--- src/rtl/instr_fetch_unit.sv ---
// -----------------------------------------------------------------------------
// instr_fetch_unit
//
// Fetch stage placed directly in front of the instruction memory wrapper.
// It owns the program counter, issues single-word read requests, and collects
// each registered response (with its PC tag) into a small FIFO for decode.
// Branch/jump redirects flush the FIFO and drop any response that lands in
// the redirect cycle, so decode never sees a stale instruction.
//
// Optional feature macro: FETCH_PERF_EN
//   When defined, adds perf_fetched (pops) and perf_dropped (responses thrown
//   away by redirect/flush) counters. Functional behaviour is unchanged.
//
// Handshakes:
//   instr_valid/instr_ready : the head entry transfers on a cycle where both
//     are high (and no redirect is present). While instr_valid is high and
//     instr_ready is low, instr/instr_pc hold their value.
//   mem_request/mem_valid   : every request is answered by exactly one
//     mem_valid pulse on the following cycle; the memory has no ready.
// -----------------------------------------------------------------------------
module instr_fetch_unit #(
    parameter logic [31:0] RESET_PC  = 32'h0000_0000,
    parameter int          BUF_DEPTH = 2
) (
    input  logic        clk,
    input  logic        rst,

    // Memory wrapper request side
    output logic        mem_request,
    output logic        mem_we_re,
    output logic [3:0]  mem_mask,
    output logic [7:0]  mem_address,
    output logic [31:0] mem_data_in,

    // Memory wrapper response side
    input  logic        mem_valid,
    input  logic [31:0] mem_data_out,

    // Decode side
    output logic        instr_valid,
    output logic [31:0] instr,
    output logic [31:0] instr_pc,
    input  logic        instr_ready,

    // Redirect from execute
    input  logic        redirect_valid,
    input  logic [31:0] redirect_pc,

`ifdef FETCH_PERF_EN
    output logic [31:0] perf_fetched,
    output logic [31:0] perf_dropped,
`endif

    // Fetch FSM state for observation
    output logic [1:0]  o_dbg_state
);

    // FIFO pointer width and a counter width that can hold BUF_DEPTH + 1
    localparam int AW = (BUF_DEPTH > 1) ? $clog2(BUF_DEPTH) : 1;
    localparam int CW = $clog2(BUF_DEPTH) + 2;

    typedef enum logic [1:0] {
        ST_BOOT  = 2'd0,
        ST_FETCH = 2'd1,
        ST_HOLD  = 2'd2
    } state_t;

    // -------------------------------------------------------------------------
    // Declarations
    // -------------------------------------------------------------------------
    state_t          r_state;
    state_t          w_next_state;

    logic [31:0]     r_fetch_pc;      // PC of the next sequential fetch
    logic [31:0]     r_resp_pc;       // PC tag for the response in flight
    logic            r_inflight;      // one request awaiting its response

    logic [CW-1:0]   r_occ;           // number of valid FIFO entries
    logic [AW-1:0]   r_wr_ptr;
    logic [AW-1:0]   r_rd_ptr;
    logic [31:0]     r_buf_instr [BUF_DEPTH];
    logic [31:0]     r_buf_pc    [BUF_DEPTH];

    logic [31:0]     w_redirect_pc;   // redirect target with the byte offset cleared
    logic            w_pop;
    logic            w_resp_ok;       // response that belongs to a live request
    logic            w_push;
    logic [CW-1:0]   w_credit_cnt;
    logic            w_credit;
    logic            w_issue;
    logic [31:0]     w_issue_pc;
    logic            w_unused;

    // -------------------------------------------------------------------------
    // Shared combinational terms
    // -------------------------------------------------------------------------
    assign w_redirect_pc = {redirect_pc[31:2], 2'b00};
    assign w_unused      = ^redirect_pc[1:0];

    // A redirect cycle never pops: the head is about to be flushed anyway.
    assign w_pop     = instr_valid && instr_ready && !redirect_valid;

    // Responses are only meaningful while a request is outstanding; a
    // response racing a redirect is dropped rather than pushed.
    assign w_resp_ok = mem_valid && r_inflight;
    assign w_push    = w_resp_ok && !redirect_valid;

    // Issuing is safe when the FIFO can hold everything already stored or
    // on its way back, after accounting for this cycle's pop.
    assign w_credit_cnt = r_occ + CW'(r_inflight) - CW'(w_pop);
    assign w_credit     = (w_credit_cnt < CW'(BUF_DEPTH));

    // -------------------------------------------------------------------------
    // FSM: state register
    // -------------------------------------------------------------------------
    always_ff @(posedge clk or negedge rst) begin
        if (!rst) begin
            r_state <= ST_BOOT;
        end else begin
            r_state <= w_next_state;
        end
    end

    // FSM: next-state decode
    always_comb begin
        w_next_state = r_state;
        unique case (r_state)
            ST_BOOT:  w_next_state = ST_FETCH;
            ST_FETCH: w_next_state = (redirect_valid || w_credit) ? ST_FETCH : ST_HOLD;
            ST_HOLD:  w_next_state = (redirect_valid || w_credit) ? ST_FETCH : ST_HOLD;
            default:  w_next_state = ST_BOOT;
        endcase
    end

    // FSM: request decode (a redirect outside BOOT always issues its target)
    always_comb begin
        w_issue    = 1'b0;
        w_issue_pc = r_fetch_pc;
        unique case (r_state)
            ST_FETCH, ST_HOLD: begin
                if (redirect_valid) begin
                    w_issue    = 1'b1;
                    w_issue_pc = w_redirect_pc;
                end else if ((r_state == ST_FETCH) && w_credit) begin
                    w_issue    = 1'b1;
                end
            end
            default: begin
                w_issue    = 1'b0;
                w_issue_pc = r_fetch_pc;
            end
        endcase
    end

    // Memory interface: address is forced to zero when no request is issued
    assign mem_request = w_issue;
    assign mem_address = w_issue ? w_issue_pc[9:2] : 8'h00;
    assign mem_we_re   = 1'b0;
    assign mem_mask    = 4'b1111;
    assign mem_data_in = 32'h0000_0000;
    assign o_dbg_state = r_state;

    // -------------------------------------------------------------------------
    // Program counter, response tag and outstanding-request flag
    // -------------------------------------------------------------------------
    always_ff @(posedge clk or negedge rst) begin
        if (!rst) begin
            r_fetch_pc <= RESET_PC;
            r_resp_pc  <= 32'h0000_0000;
            r_inflight <= 1'b0;
        end else begin
            if (w_issue) begin
                r_fetch_pc <= w_issue_pc + 32'd4;
                r_resp_pc  <= w_issue_pc;
            end else if ((r_state == ST_BOOT) && redirect_valid) begin
                // Redirect during BOOT: the target becomes the first fetch
                r_fetch_pc <= w_redirect_pc;
            end

            if (w_issue) begin
                r_inflight <= 1'b1;
            end else if (mem_valid) begin
                r_inflight <= 1'b0;
            end
        end
    end

    // -------------------------------------------------------------------------
    // FIFO control: pointers and occupancy, cleared by a redirect flush
    // -------------------------------------------------------------------------
    always_ff @(posedge clk or negedge rst) begin
        if (!rst) begin
            r_occ    <= '0;
            r_wr_ptr <= '0;
            r_rd_ptr <= '0;
        end else if (redirect_valid) begin
            r_occ    <= '0;
            r_wr_ptr <= '0;
            r_rd_ptr <= '0;
        end else begin
            if (w_push) begin
                r_wr_ptr <= r_wr_ptr + AW'(1);
            end
            if (w_pop) begin
                r_rd_ptr <= r_rd_ptr + AW'(1);
            end
            r_occ <= r_occ + CW'(w_push) - CW'(w_pop);
        end
    end

    // FIFO storage: payload only, qualified by occupancy so it needs no reset
    always_ff @(posedge clk) begin
        if (w_push) begin
            r_buf_instr[r_wr_ptr] <= mem_data_out;
            r_buf_pc[r_wr_ptr]    <= r_resp_pc;
        end
    end

    // Decode outputs: head entry, driven to zero whenever the FIFO is empty
    assign instr_valid = (r_occ != '0);
    assign instr       = instr_valid ? r_buf_instr[r_rd_ptr] : 32'h0000_0000;
    assign instr_pc    = instr_valid ? r_buf_pc[r_rd_ptr]    : 32'h0000_0000;

`ifdef FETCH_PERF_EN
    // -------------------------------------------------------------------------
    // Performance counters: delivered instructions and discarded responses
    // -------------------------------------------------------------------------
    always_ff @(posedge clk or negedge rst) begin
        if (!rst) begin
            perf_fetched <= 32'h0000_0000;
            perf_dropped <= 32'h0000_0000;
        end else begin
            if (w_pop) begin
                perf_fetched <= perf_fetched + 32'd1;
            end
            if (redirect_valid) begin
                // Flushed entries plus a response that arrived in this cycle
                perf_dropped <= perf_dropped + 32'(r_occ) + 32'(w_resp_ok);
            end
        end
    end
`endif

endmodule
--- config.mk ---
export PLATFORM = ihp-sg13g2
export DESIGN_NAME = instr_fetch_unit
export DESIGN_NICKNAME = d
export VERILOG_FILES = /design/src/rtl/instr_fetch_unit.sv
export SDC_FILE = /design/constraint.sdc
export NUM_CORES = 1
export LEC_CHECK = 0
export ABC_CLOCK_PERIOD_IN_PS = 3900
export BUFFER_PORTS_ARGS = -buffer_cell sg13g2_buf_4
export CORE_UTILIZATION = 30
export CTS_CLUSTER_DIAMETER = 30
export DETAILED_ROUTE_END_ITERATION = 6
export HOLD_SLACK_MARGIN = 0.1
export PLACE_DENSITY = 0.55
export SETUP_SLACK_MARGIN = 0.5
export SYNTH_ARGS = -nofsm -noshare
export SYNTH_HDL_FRONTEND = slang
export SYNTH_SLANG_ARGS = --single-unit
--- constraint.sdc ---
create_clock -name clk -period 3.9 [get_ports clk]
set_input_delay 0.78 -clock clk [delete_from_list [all_inputs] [get_ports clk]]
set_output_delay 0.78 -clock clk [all_outputs]
set_load 0.05 [all_outputs]
==> results of run 1 <==
## cell type report
type                    count  area [sq um]
fillers                  4167         41800
flip-flops and latches    200          9800
multi-input cells         796          8900
repair buffers            250          2850
clock buffers              49          1500
tie cells                 165          1200
inverters                  24           131
clock inverters             8          43.5
## report_power, final
group          switching, uW  total (uW)  internal, uW
sequential               428        4510          4080
clock                    649        1880          1220
combinational           1810        3190          1380
## state kept, by name (all words and copies together) (netlist names)
signal       cells
r_wr_ptr         1
o_dbg_state      2
r_inflight       1
r_fetch_pc      32
r_buf_pc        64
r_rd_ptr         1
r_resp_pc       32
r_occ            3
r_buf_instr     64
## cells in the final DEF, fill, tap and decap left out, drive strengths merged
cell and instances:
a21o 15, a21oi 112, a221oi 14, a22oi 20, and2 22, and3 3
and4 8, buf 299, dfrbpq 200, inv 32, mux2 166, nand2 128
nand2b 77, nand3 31, nand3b 6, nand4 22, nor2 50, nor2b 6
nor3 19, nor4 8, o21ai 59, or2 4, or3 2, or4 1
tiehi 132, tielo 33, xnor2 11, xor2 12
## routing by layer
metal / wire length (um) / global-route usage / vias up
Metal1: - / - / 4627
Metal3: 21200 / 0.117 / 151
Metal5: 0 / 0 / -
Metal4: 972 / 0.00104 / 0
Metal2: 22400 / 0.156 / 4001
## kinds of logic after synthesis
kind of cell | Yosys count | share of synthesized area
simple gates | 387 | 0.169
buf+inv | 162 | 0.0664
mux | 166 | 0.150
compound gates | 220 | 0.108
xor+xnor | 23 | 0.0167
other cells | 2 | 0.000724
flops | 200 | 0.489
## worst reg2reg max path, stage by stage, from the launching register on
cell and delay, ps:
dfrbpq_1 260, xnor2_1 260, nor2_2 80, buf_1 160, buf_1 190, buf_1 160
buf_1 170, buf_1 170, o21ai_1 250, a21o_1 170, a21oi_1 60, or3_1 150
o21ai_1 40
## how the worst max path moves through the flow
stage	start	to	slack (ps)
6_report	instr_ready	mem_address[6]	1000
2_1_floorplan	redirect_valid	mem_address[4]	1220
3_3_place_gp	instr_ready	mem_address[6]	980
5_1_grt	r_occ[2]$_DFF_PN0_	instr[24]	650
3_5_place_dp	instr_ready	mem_address[6]	950
4_1_cts	r_occ[2]$_DFF_PN0_	instr[18]	780
## through the flow
step / hold WS, ps / setup WS [ps] / power, uW
4_1_cts: 276 / 780 / 9670
3_3_place_gp: 267 / 983 / 7710
3_5_place_dp: 269 / 955 / 7750
2_1_floorplan: 255 / 1220 / 6700
5_1_grt: 288 / 648 / 10100
6_report: 272 / 1000 / 9570
==> impl_results.md, run 1 <==
- Hpwl dp: 34.3 mm
- IO Port Bufs: 142
- Dpl cells: 1435
- Tapcells: 0
- CTS Sinks: 200
- Count of cells resized by post-cts repair: 0
- Distinct cell type count after synthesis: 35
- Area after DPL: 22900 sq um
- Leakage: 2.76 uW
- Clock buffer count from CTS: 49
- GRT Total Usage: 0.0675
- Clock buffer depth: 3
- Die W: 293 um
- Kind of end point of the critical path: output pin
- Most frequent cells after synthesis: dfrbpq_1 (200), mux2_1 (166), nand2_1 (125), a21oi_1 (112), buf_1 (92)
- Clock Pin Slew Worst Setup and Hold Paths: 30 ps
- Final nets: 1555
- Worst setup SP type: primary input
- Share of layout cells above drive strength 1: 0.137
- First-pass GRT wire length: 67.1 mm
- CORE AREA: 66300 sq um
- Max-cap violations: 0
- Leading area contributor after synthesis: dfrbpq_1
- # rows: 68
- #FFs+latches synth: 200
- Total number of vias: 8779
- Setup Skew: 9.84 ps
- CTS root buf: buf_8
- Synth top area share: 0.489
- WHS Endpoint: r_fetch_pc[0]$_DFFE_PN0P_
- Worst Tran Pin Value: 751 ps
- Initial Util: 0.302
- CP Depth: 8
- Initial antenna violation count: 0
- Yosys Warn Count: 1
- Worst reg2reg path endpoint: r_fetch_pc[5]$_DFFE_PN0P_
- DRT Wirelength: 44.5 mm
- Delay-heaviest family, CP: simple AND/OR/NAND/NOR gates
- Failing checks: fanout limit
- Worst Path Arrival: 2120 ps
- # diodes: 0
- Largest net degree at the start of global routing: 17
- Syn_area_per_cell: 17.3 sq um
- Synth area leaders: dfrbpq_1 (49%), mux2_1 (15%), a21oi_1 (5.1%), nand2_1 (4.5%), nand2b_1 (3.5%)
- Die Span Y: 293 um
- Cts hold-fix bufs: 0
- I/O Pins: 182
- GRT overflow: 0
- Status: finished, violations left
- Final setup violation count: 0
- Hold Startpoint: r_fetch_pc[0]$_DFFE_PN0P_
- Later-pin clock latency in the skew report: 380 ps
- Worst hold path cell count: 1
- Final TNS setup: 0 ps
- Max-fanout violation count: 1
- Post-route cell area: 24400 sq um
- Slew HR: 0.701
- Worst reg-to-reg path cell count: 12
- Max incr delay on CP: 310 ps
- Antenna-violating nets left: 0
- Most frequent cell after synthesis: dfrbpq_1
- Top_reg_cell synth: dfrbpq_1
- Fmax: 345 MHz
- DRT iter0 DRCs: 443
- CTS tree: built
- Number of global-route vias before repair: 9397
- Setup Crit Path Kind: primary input to output pin
- R2R Path Start: o_dbg_state[1]$_DFF_PN0_
- Worst min-delay path class: flip-flop to flip-flop
- RSZ-0062 raised after global routing: false
- Util after Layout: 0.369
- 1st-pass router iterations: 4
- Routed wire per std cell: 29.8 um
- CP Data Required Time: 3120 ps
- CP most frequent cell: buf_4
- Vias per cell: 5.88
- Pwr dens: 392 nW/um^2
- Peak VDD IR: 4620 uV
- Tmin final: 2900 ps
- Residual DRC: 0
- Seq/Total Area, Yosys: 0.489
- Final Hold Viols: 0
- Syn Inst Count: 1160
- Area delta synth->final: 21.9%
- Final Max Slew Viols: 0
- WP buf/inv: 3
- Gpl congestion: 0.498
- Critical path, cell by cell: buf_4 -> nor2b_1 -> or4_1 -> nand3_1 -> nor2_2 -> inv_1 -> and2_1 -> buf_4
- Setup repair bufs after CTS: 0
- Worst path slowest cell: inv_1
- Non-filler cells, final: 1492
- Die area: 86100 sq um
- FF-to-FF setup slack: 1630 ps
- Syn Std Cell Area: 20000 sq um
- Tcrit/Tclk final: 0.743
- H-tree levels: 5
- Crit-path max FO: 8
No activity file was read; power rests on OpenSTA's default activity.
==> run 2: changes to the inputs <==
Settings changed: ABC_AREA from default to 1, ABC_CLOCK_PERIOD_IN_PS 3900 to 2700.
Clock period 3.9 ns to 2.7 ns, I/O delays scaled along.
==> run 2 against run 1 <==
The flow still finishes with violations (fanout limit); register-to-register slack worse by 1400 ps; hold slack improved by 11 ps; flip-flop and latch count is the same.
==> impl_results.md, run 2 <==
- Switching share of power: 0.324 (was 0.301)
- DRT Wirelength: 39.6 mm (was 44.5 mm)
- Util after Layout: 0.414 (was 0.369)
- Pwr dens: 611 nW/um^2 (was 392 nW/um^2)
- Leading area contributor after synthesis: dfrbpq_1 (unchanged)
- Leakage: 2.30 uW (was 2.76 uW)
- Hpwl dp: 29.2 mm (was 34.3 mm)
- Initial Util: 0.304 (was 0.302)
- Routed wire per std cell: 22.7 um (was 29.8 um)
- # rows: 64 (was 68)
- Area occupied by multi-input gates: 6700 sq um (was 8900 sq um)
- Reg power frac: 0.422 (was 0.471)
- Status: finished, violations left (unchanged)
- Gpl congestion: 0.485 (was 0.498)
- Seq/Total Area, Yosys: 0.545 (was 0.489)
- # diodes: 0 (unchanged)
- Most common cell after layout, fill and taps aside: nand2_1 (was dfrbpq_1)
- R2R Path Start: r_occ[1]$_DFF_PN0_ (was o_dbg_state[1]$_DFF_PN0_)
- Final Max Slew Viols: 0 (unchanged)
- Distinct cell type count after synthesis: 26 (was 35)
- Top_reg_cell synth: dfrbpq_1 (unchanged)
- Worst min-delay path class: flip-flop to flip-flop (unchanged)
- Area after DPL: 21500 sq um (was 22900 sq um)
- DRT iter0 DRCs: 343 (was 443)
- Setup Skew: 6.18 ps (was 9.84 ps)
- Fmax: 401 MHz
- Setup slack after placement: 108 ps (was 955 ps)
- Tcrit/Tclk final: 0.925
- H-tree levels: 5 (unchanged)
- CORE AREA: 59100 sq um (was 66300 sq um)
- Number of global-route vias before repair: 9571 (was 9397)
- GRT Total Usage: 0.0658 (was 0.0675)
- Share of layout cells above drive strength 1: 0.173 (was 0.137)
- Worst reg-to-reg path cell count: 32 (was 12)
- Largest regs: r_buf_instr (64), r_buf_pc (64) (unchanged)
- First-pass GRT wire length: 61.2 mm (was 67.1 mm)
- I/O Pins: 182 (unchanged)
- Die W: 280 um (was 293 um)
- Worst setup SP type: flip-flop (was primary input)
- Final TNS setup: 0 ps (unchanged)
- Die Span Y: 280 um (was 293 um)
- Antenna-violating nets left: 0 (unchanged)
- 1st-pass router iterations: 4 (unchanged)
- Yosys Warn Count: 1 (unchanged)
- Die area: 78300 sq um (was 86100 sq um)
- Residual DRC: 0 (unchanged)
- Final setup violation count: 0 (unchanged)
- CP Data Required Time: 2160 ps (was 3120 ps)
- CTS root buf: buf_8 (unchanged)
- Later-pin clock latency in the skew report: 370 ps (was 380 ps)
- WHS: 282 ps (was 272 ps)
- Largest net degree at the start of global routing: 17 (unchanged)
- Worst Setup EP: instr_valid (was mem_address[6])
- Clock buffer count from CTS: 49 (unchanged)
- Clock buffer depth: 3 (unchanged)
- Worst reg2reg path endpoint: r_occ[2]$_DFF_PN0_ (was r_fetch_pc[5]$_DFFE_PN0P_)
- CTS Sinks: 200 (unchanged)
- Syn Std Cell Area: 18000 sq um (was 20000 sq um)
- Slew HR: 0.891 (was 0.701)
- Most frequent cell after synthesis: nand2_1 (was dfrbpq_1)
- Kind of end point of the critical path: output pin (unchanged)
- Tmin final: 2500 ps
- Synth top area share: 0.545 (was 0.489)
- Clock power share: 0.180 (was 0.196)
- Vias per cell: 5.13 (was 5.88)
- Area delta synth->final: 36.2% (was 21.9%)
- Int Pwr: 10100 uW (was 6690 uW)
- Syn Inst Count: 1226 (was 1160)
- FF-to-FF setup slack: 260 ps (was 1630 ps)
- Synth area leaders: dfrbpq_1 (54%), nand2_1 (13%), o21ai_1 (11%), a21oi_1 (4.5%), buf_1 (4.5%) (was dfrbpq_1 (49%), mux2_1 (15%), a21oi_1 (5.1%), nand2_1 (4.5%), nand2b_1 (3.5%))
- Crit path from: r_occ[1]$_DFF_PN0_ (was instr_ready)
- Final Hold Viols: 0 (unchanged)
- Setup ws final: 203 ps (was 1000 ps)
- Most frequent cells in the layout: nand2_1 (317), o21ai_1 (225), buf_1 (213), dfrbpq_1 (194), buf_4 (140) (was dfrbpq_1 (200), mux2_1 (166), buf_4 (142), tiehi (132), nand2_1 (125))
- Post-route cell area: 24500 sq um (was 24400 sq um)
- IO Port Bufs: 142 (unchanged)
- #FFs+latches synth: 200 (unchanged)
- Setup Crit Path Kind: flip-flop to output pin (was primary input to output pin)
- RSZ-0062 raised after global routing: true (was false)
- Initial antenna violation count: 0 (unchanged)
- Clock Pin Slew Worst Setup and Hold Paths: 30 ps (about the same)
- Syn_area_per_cell: 14.7 sq um (was 17.3 sq um)
- GRT overflow: 0 (unchanged)
- Max-fanout violation count: 1 (unchanged)
- Register Area: 9810 sq um (was 9800 sq um)
- Peak VDD IR: 6860 uV (was 4620 uV)
- Crit-path max FO: 2 (was 8)
- Worst Tran Pin Value: 274 ps (was 751 ps)
- P_sw: 4850 uW (was 2880 uW)
- Final nets: 1809 (was 1555)
- Failing checks: fanout limit (unchanged)
- Max-cap violations: 0 (unchanged)
- Gate power share: 0.398 (was 0.333)
- Tapcells: 0 (unchanged)
- Total number of vias: 8950 (was 8779)
- Most frequent cells after synthesis: nand2_1 (326), o21ai_1 (225), dfrbpq_1 (200), inv_1 (133), buf_1 (111) (was dfrbpq_1 (200), mux2_1 (166), nand2_1 (125), a21oi_1 (112), buf_1 (92))
- CTS tree: built (unchanged)
- Worst Path Arrival: 1960 ps (was 2120 ps)
- Fillers: 3722 (was 4167)
==> run 2: changes by cell type after synthesis, moves of 17 or more <==
cell,change
a21oi_1,-23
nand2b_1,-69
nand2_1,+201
buf_2,-34
inv_1,+109
nand3_1,-17
buf_1,+19
nand4_1,-18
mux2_1,-166
o21ai_1,+166
and2_1,-20
==> run 2: cell type report <==
cell class                      instances  area share
Clock buffer                           49      0.0614
Clock inverter                          8     0.00178
Inverter                              133      0.0304
Multi-Input combinational cell        777       0.274
Sequential cell                       200       0.401
Tie cell                              165      0.0489
Timing Repair Buffer                  414       0.183
==> run 2: worst min path at each step <==
stage | start | to | cells after the start
final | r_fetch_pc[0]$_DFFE_PN0P_ | r_fetch_pc[0]$_DFFE_PN0P_ | 1
after global routing | r_fetch_pc[1]$_DFFE_PN0P_ | r_fetch_pc[1]$_DFFE_PN0P_ | 1
after CTS | r_fetch_pc[0]$_DFFE_PN0P_ | r_fetch_pc[0]$_DFFE_PN0P_ | 1
after detailed placement | r_fetch_pc[0]$_DFFE_PN0P_ | r_fetch_pc[0]$_DFFE_PN0P_ | 1
after global placement | r_fetch_pc[0]$_DFFE_PN0P_ | r_fetch_pc[0]$_DFFE_PN0P_ | 1
after floorplan | r_fetch_pc[0]$_DFFE_PN0P_ | r_fetch_pc[0]$_DFFE_PN0P_ | 1
==> run 2: cells by family after synthesis <==
logic type	Yosys count	share of synthesized area
xor gates and xnor gates	12	0.00969
and+or+nand+nor	422	0.180
DFF	200	0.545
AOI/OAI and AO/OA	343	0.178
other	2	0.000807
buffers and inverters	247	0.0872
==> run 2: what timing repair did <==
item                       4_1_cts  5_1_grt
resized for setup               58       56
pin swaps                       13       24
setup buffers                   96       36
hold buffers                     0        0
setup endpoints to repair       92       76
==> run 2: per-stage QoR <==
step           power, uW  std cells
6_report           15000       1746
5_1_grt            15900       1746
4_1_cts            14700       1710
3_5_place_dp       11400       1557
3_3_place_gp       11300       1557
2_1_floorplan       9760       1389
==> run 2: layer usage <==
| metal | routed length [um] | share of wire | GRT usage |
|---|---|---|---|
| Metal5 | 0 | 0 | 0 |
| Metal4 | 648 | 0.016 | 0.00143 |
| Metal3 | 18300 | 0.46 | 0.112 |
| Metal2 | 20600 | 0.52 | 0.153 |
==> run 2: power by group through the flow <==
stage	combinational, uW	sequential (uW)	clock [uW]
5_1_grt	6600	6420	2870
4_1_cts	5600	6330	2740
2_1_floorplan	3490	6270	0
6_report	5960	6320	2690
3_3_place_gp	4960	6350	0
3_5_place_dp	5000	6360	0
==> run 2: worst max-delay path, cell delays in order (launching register included) <==
cell and delay, ps:
dfrbpq_2 190, nor3_2 130, inv_2 60, buf_1 70
buf_1 60, buf_1 70, buf_1 60, buf_1 60
buf_1 70, buf_1 70, buf_1 60, buf_1 60
buf_1 60, buf_1 60, buf_1 70, buf_1 70
buf_1 70, buf_1 70, buf_1 70, buf_1 70
buf_4 100
==> run 3: changes to the inputs <==
Settings changed: CTS_BUF_LIST from default to sg13g2_buf_16.
==> run 3 against run 2 <==
The run still ends with fanout limit unresolved; via count rose by 0.38%; wire length hardly changed; sequential power barely moved; critical path depth rose by 1; first-iteration DRC count fell by 4.4%; die area unchanged; power rose by 6.1%; combinational power is 2% lower; clock-buffer cell count did not move; register-to-register slack improved by 80 ps; clock skew fell by 0.63 ps; cell area rose by 2.7%; critical path type unchanged; highest routed layer unchanged.
==> impl_results.md, run 3 (same netlist as run 2, synthesis figures left out) <==
- Tcrit/Tclk final: 0.915 (was 0.925)
- Clock Pin Slew Worst Setup and Hold Paths: 20 ps (was 30 ps)
- Vias per cell: 5.15 (was 5.13)
- Residual DRC: 0 (unchanged)
- Worst reg-to-reg path cell count: 31 (was 32)
- Largest regs: r_buf_instr (64), r_buf_pc (64) (unchanged)
- Final nets: 1808 (was 1809)
- Final TNS setup: 0 ps (unchanged)
- Max incr delay on CP: 180 ps (was 190 ps)
- # rows: 64 (unchanged)
- Gpl congestion: 0.485 (unchanged)
- FF-to-FF setup slack: 340 ps (was 260 ps)
- RSZ-0062 raised after global routing: true (unchanged)
- Delay-heaviest family, CP: buffers and inverters (unchanged)
- Most frequent cells in the layout: nand2_1 (316), o21ai_1 (225), buf_1 (223), dfrbpq_1 (194), buf_4 (138) (was nand2_1 (317), o21ai_1 (225), buf_1 (213), dfrbpq_1 (194), buf_4 (140))
- CTS root buf: buf_16 (was buf_8)
- Pwr dens: 632 nW/um^2 (was 611 nW/um^2)
- Largest net degree at the start of global routing: 17 (unchanged)
- H-tree levels: 5 (unchanged)
- Kind of end point of the critical path: output pin (unchanged)
- WP buf/inv: 20 (was 19)
- Max-fanout violation count: 1 (unchanged)
- Failing checks: fanout limit (unchanged)
- CP most frequent cell: buf_1 (unchanged)
- GRT Total Usage: 0.0654 (was 0.0658)
- CTS Sinks: 200 (unchanged)
- Max-cap violations: 0 (unchanged)
- Fmax: 405 MHz (was 401 MHz)
- Setup Crit Path Kind: flip-flop to output pin (unchanged)
- Worst Tran Pin Value: 294 ps (was 274 ps)
- Critical path, cell by cell: nor3_2 -> inv_2 -> buf_1 -> buf_1 -> buf_1 -> buf_1 -> buf_1 -> buf_1 -> buf_1 -> buf_1 -> buf_1 -> buf_1 -> buf_1 -> buf_1 -> buf_1 -> buf_1 -> buf_1 -> buf_1 -> buf_1 -> buf_2 -> buf_8 (was nor3_2 -> inv_2 -> buf_1 -> buf_1 -> buf_1 -> buf_1 -> buf_1 -> buf_1 -> buf_1 -> buf_1 -> buf_1 -> buf_1 -> buf_1 -> buf_1 -> buf_1 -> buf_1 -> buf_1 -> buf_1 -> buf_1 -> buf_4)
- Die area: 78300 sq um (unchanged)
- Peak VDD IR: 12400 uV (was 6860 uV)
- Total number of vias: 8984 (was 8950)
- Worst reg2reg path endpoint: r_occ[2]$_DFF_PN0_ (unchanged)
- Crit-path max FO: 2 (unchanged)
- Number of global-route vias before repair: 9522 (was 9571)
- Tmin final: 2470 ps (was 2500 ps)
- Die Span Y: 280 um (unchanged)
- 1st-pass router iterations: 4 (unchanged)
- Worst min-delay path class: flip-flop to flip-flop (unchanged)
- GRT overflow: 0 (unchanged)
- Initial antenna violation count: 0 (unchanged)
- Setup ws final: 230 ps (was 203 ps)
- Share of layout cells above drive strength 1: 0.167 (was 0.173)
- Die W: 280 um (unchanged)
- R2R Path Start: r_occ[1]$_DFF_PN0_ (unchanged)
- Worst Path Arrival: 1930 ps (was 1960 ps)
- CORE AREA: 59100 sq um (unchanged)
- Worst Setup EP: instr_valid (unchanged)
- Routed wire per std cell: 22.7 um (about the same)
- Crit path from: r_occ[1]$_DFF_PN0_ (unchanged)
- CP Data Required Time: 2160 ps (about the same)
- Clock buffer depth: 3 (unchanged)
- Initial Util: 0.304 (unchanged)
- Hpwl dp: 29.2 mm (unchanged)
- Leakage: 2.29 uW (was 2.30 uW)
- CTS tree: built (unchanged)
- # diodes: 0 (unchanged)
- Most common cell after layout, fill and taps aside: nand2_1 (unchanged)
- Worst path slowest cell: dfrbpq_2 (unchanged)
- Setup slack after placement: 108 ps (unchanged)
- Fillers: 3659 (was 3722)
- Antenna-violating nets left: 0 (unchanged)
- Worst setup SP type: flip-flop (unchanged)
- Later-pin clock latency in the skew report: 290 ps (was 370 ps)
- Final Max Slew Viols: 0 (unchanged)
- Setup Skew: 5.55 ps (was 6.18 ps)
- I/O Pins: 182 (unchanged)
- Area delta synth->final: 39.8% (was 36.2%)
- Clock buffer count from CTS: 49 (unchanged)
- Final setup violation count: 0 (unchanged)
- Tapcells: 0 (unchanged)
- Status: finished, violations left (unchanged)
- Slew HR: 0.883 (was 0.891)
- Final Hold Viols: 0 (unchanged)
- DRT Wirelength: 39.6 mm (about the same)
- CP Depth: 21 (was 20)
- DRT iter0 DRCs: 328 (was 343)
- IO Port Bufs: 142 (unchanged)
- First-pass GRT wire length: 60.9 mm (was 61.2 mm)
## run 3: final cells by class
type                       instances  area (sq um)  area share
sequential                       200          9810       0.390
inverter                         133           753      0.0299
multi-input combinational        777          6710       0.267
tie                              165          1200      0.0476
timing repair buffer             413          4410       0.175
clock buffer                      49          2220      0.0884
clock inverter                     8          43.5     0.00173
## run 3: timing repair
action                     CTS  global route
setup buffers               83            48
setup endpoints to repair   79            71
gates resized for setup     46            54
gates cloned                 0             0
hold buffers                 0             0
pin swaps                   13            23
## run 3: how the worst min path moves through the flow
stage / start / to / slack, ps / depth (start not counted)
after floorplan: r_fetch_pc[0]$_DFFE_PN0P_ / r_fetch_pc[0]$_DFFE_PN0P_ / 260 / 1
after global placement: r_fetch_pc[0]$_DFFE_PN0P_ / r_fetch_pc[0]$_DFFE_PN0P_ / 270 / 1
after detailed placement: r_fetch_pc[0]$_DFFE_PN0P_ / r_fetch_pc[0]$_DFFE_PN0P_ / 280 / 1
after CTS: r_fetch_pc[0]$_DFFE_PN0P_ / r_fetch_pc[0]$_DFFE_PN0P_ / 280 / 1
after global routing: r_fetch_pc[1]$_DFFE_PN0P_ / r_fetch_pc[1]$_DFFE_PN0P_ / 290 / 1
final: r_fetch_pc[0]$_DFFE_PN0P_ / r_fetch_pc[0]$_DFFE_PN0P_ / 280 / 1
## run 3: power breakdown
part | internal, uW | switching, uW | total (uW)
Sequential | 5950 | 371 | 6330
Clock | 2640 | 1070 | 3710
Combinational | 2320 | 3530 | 5860
Total | 10900 | 4970 | 15900
## run 3: metrics by stage
step	total power (uW)	hold slack, ps	instance area (sq um)	util	instances
floorplan	9760	264	19400	-	1389
global placement	11300	275	21500	0.363	1557
detailed placement	11400	277	21500	0.363	1557
CTS	15600	284	24500	0.415	1697
global route	16800	290	25100	0.425	1745
finish	15900	280	25100	0.425	1745
## run 3: worst reg2reg max path: cells and delay by family (launching register included)
| family | cells | stage delay, ps |
|---|---|---|
| buf+inv | 22 | 1420 |
| simple gates | 5 | 330 |
| compound gates | 4 | 290 |
| flops | 1 | 180 |
## run 3: routing by layer
layer	vias to the layer above	routed length, um	track usage
Metal1	4929	-	-
Metal2	3935	20600	0.153
Metal3	120	18400	0.112
Metal4	0	679	0.000440
Metal5	-	0	0
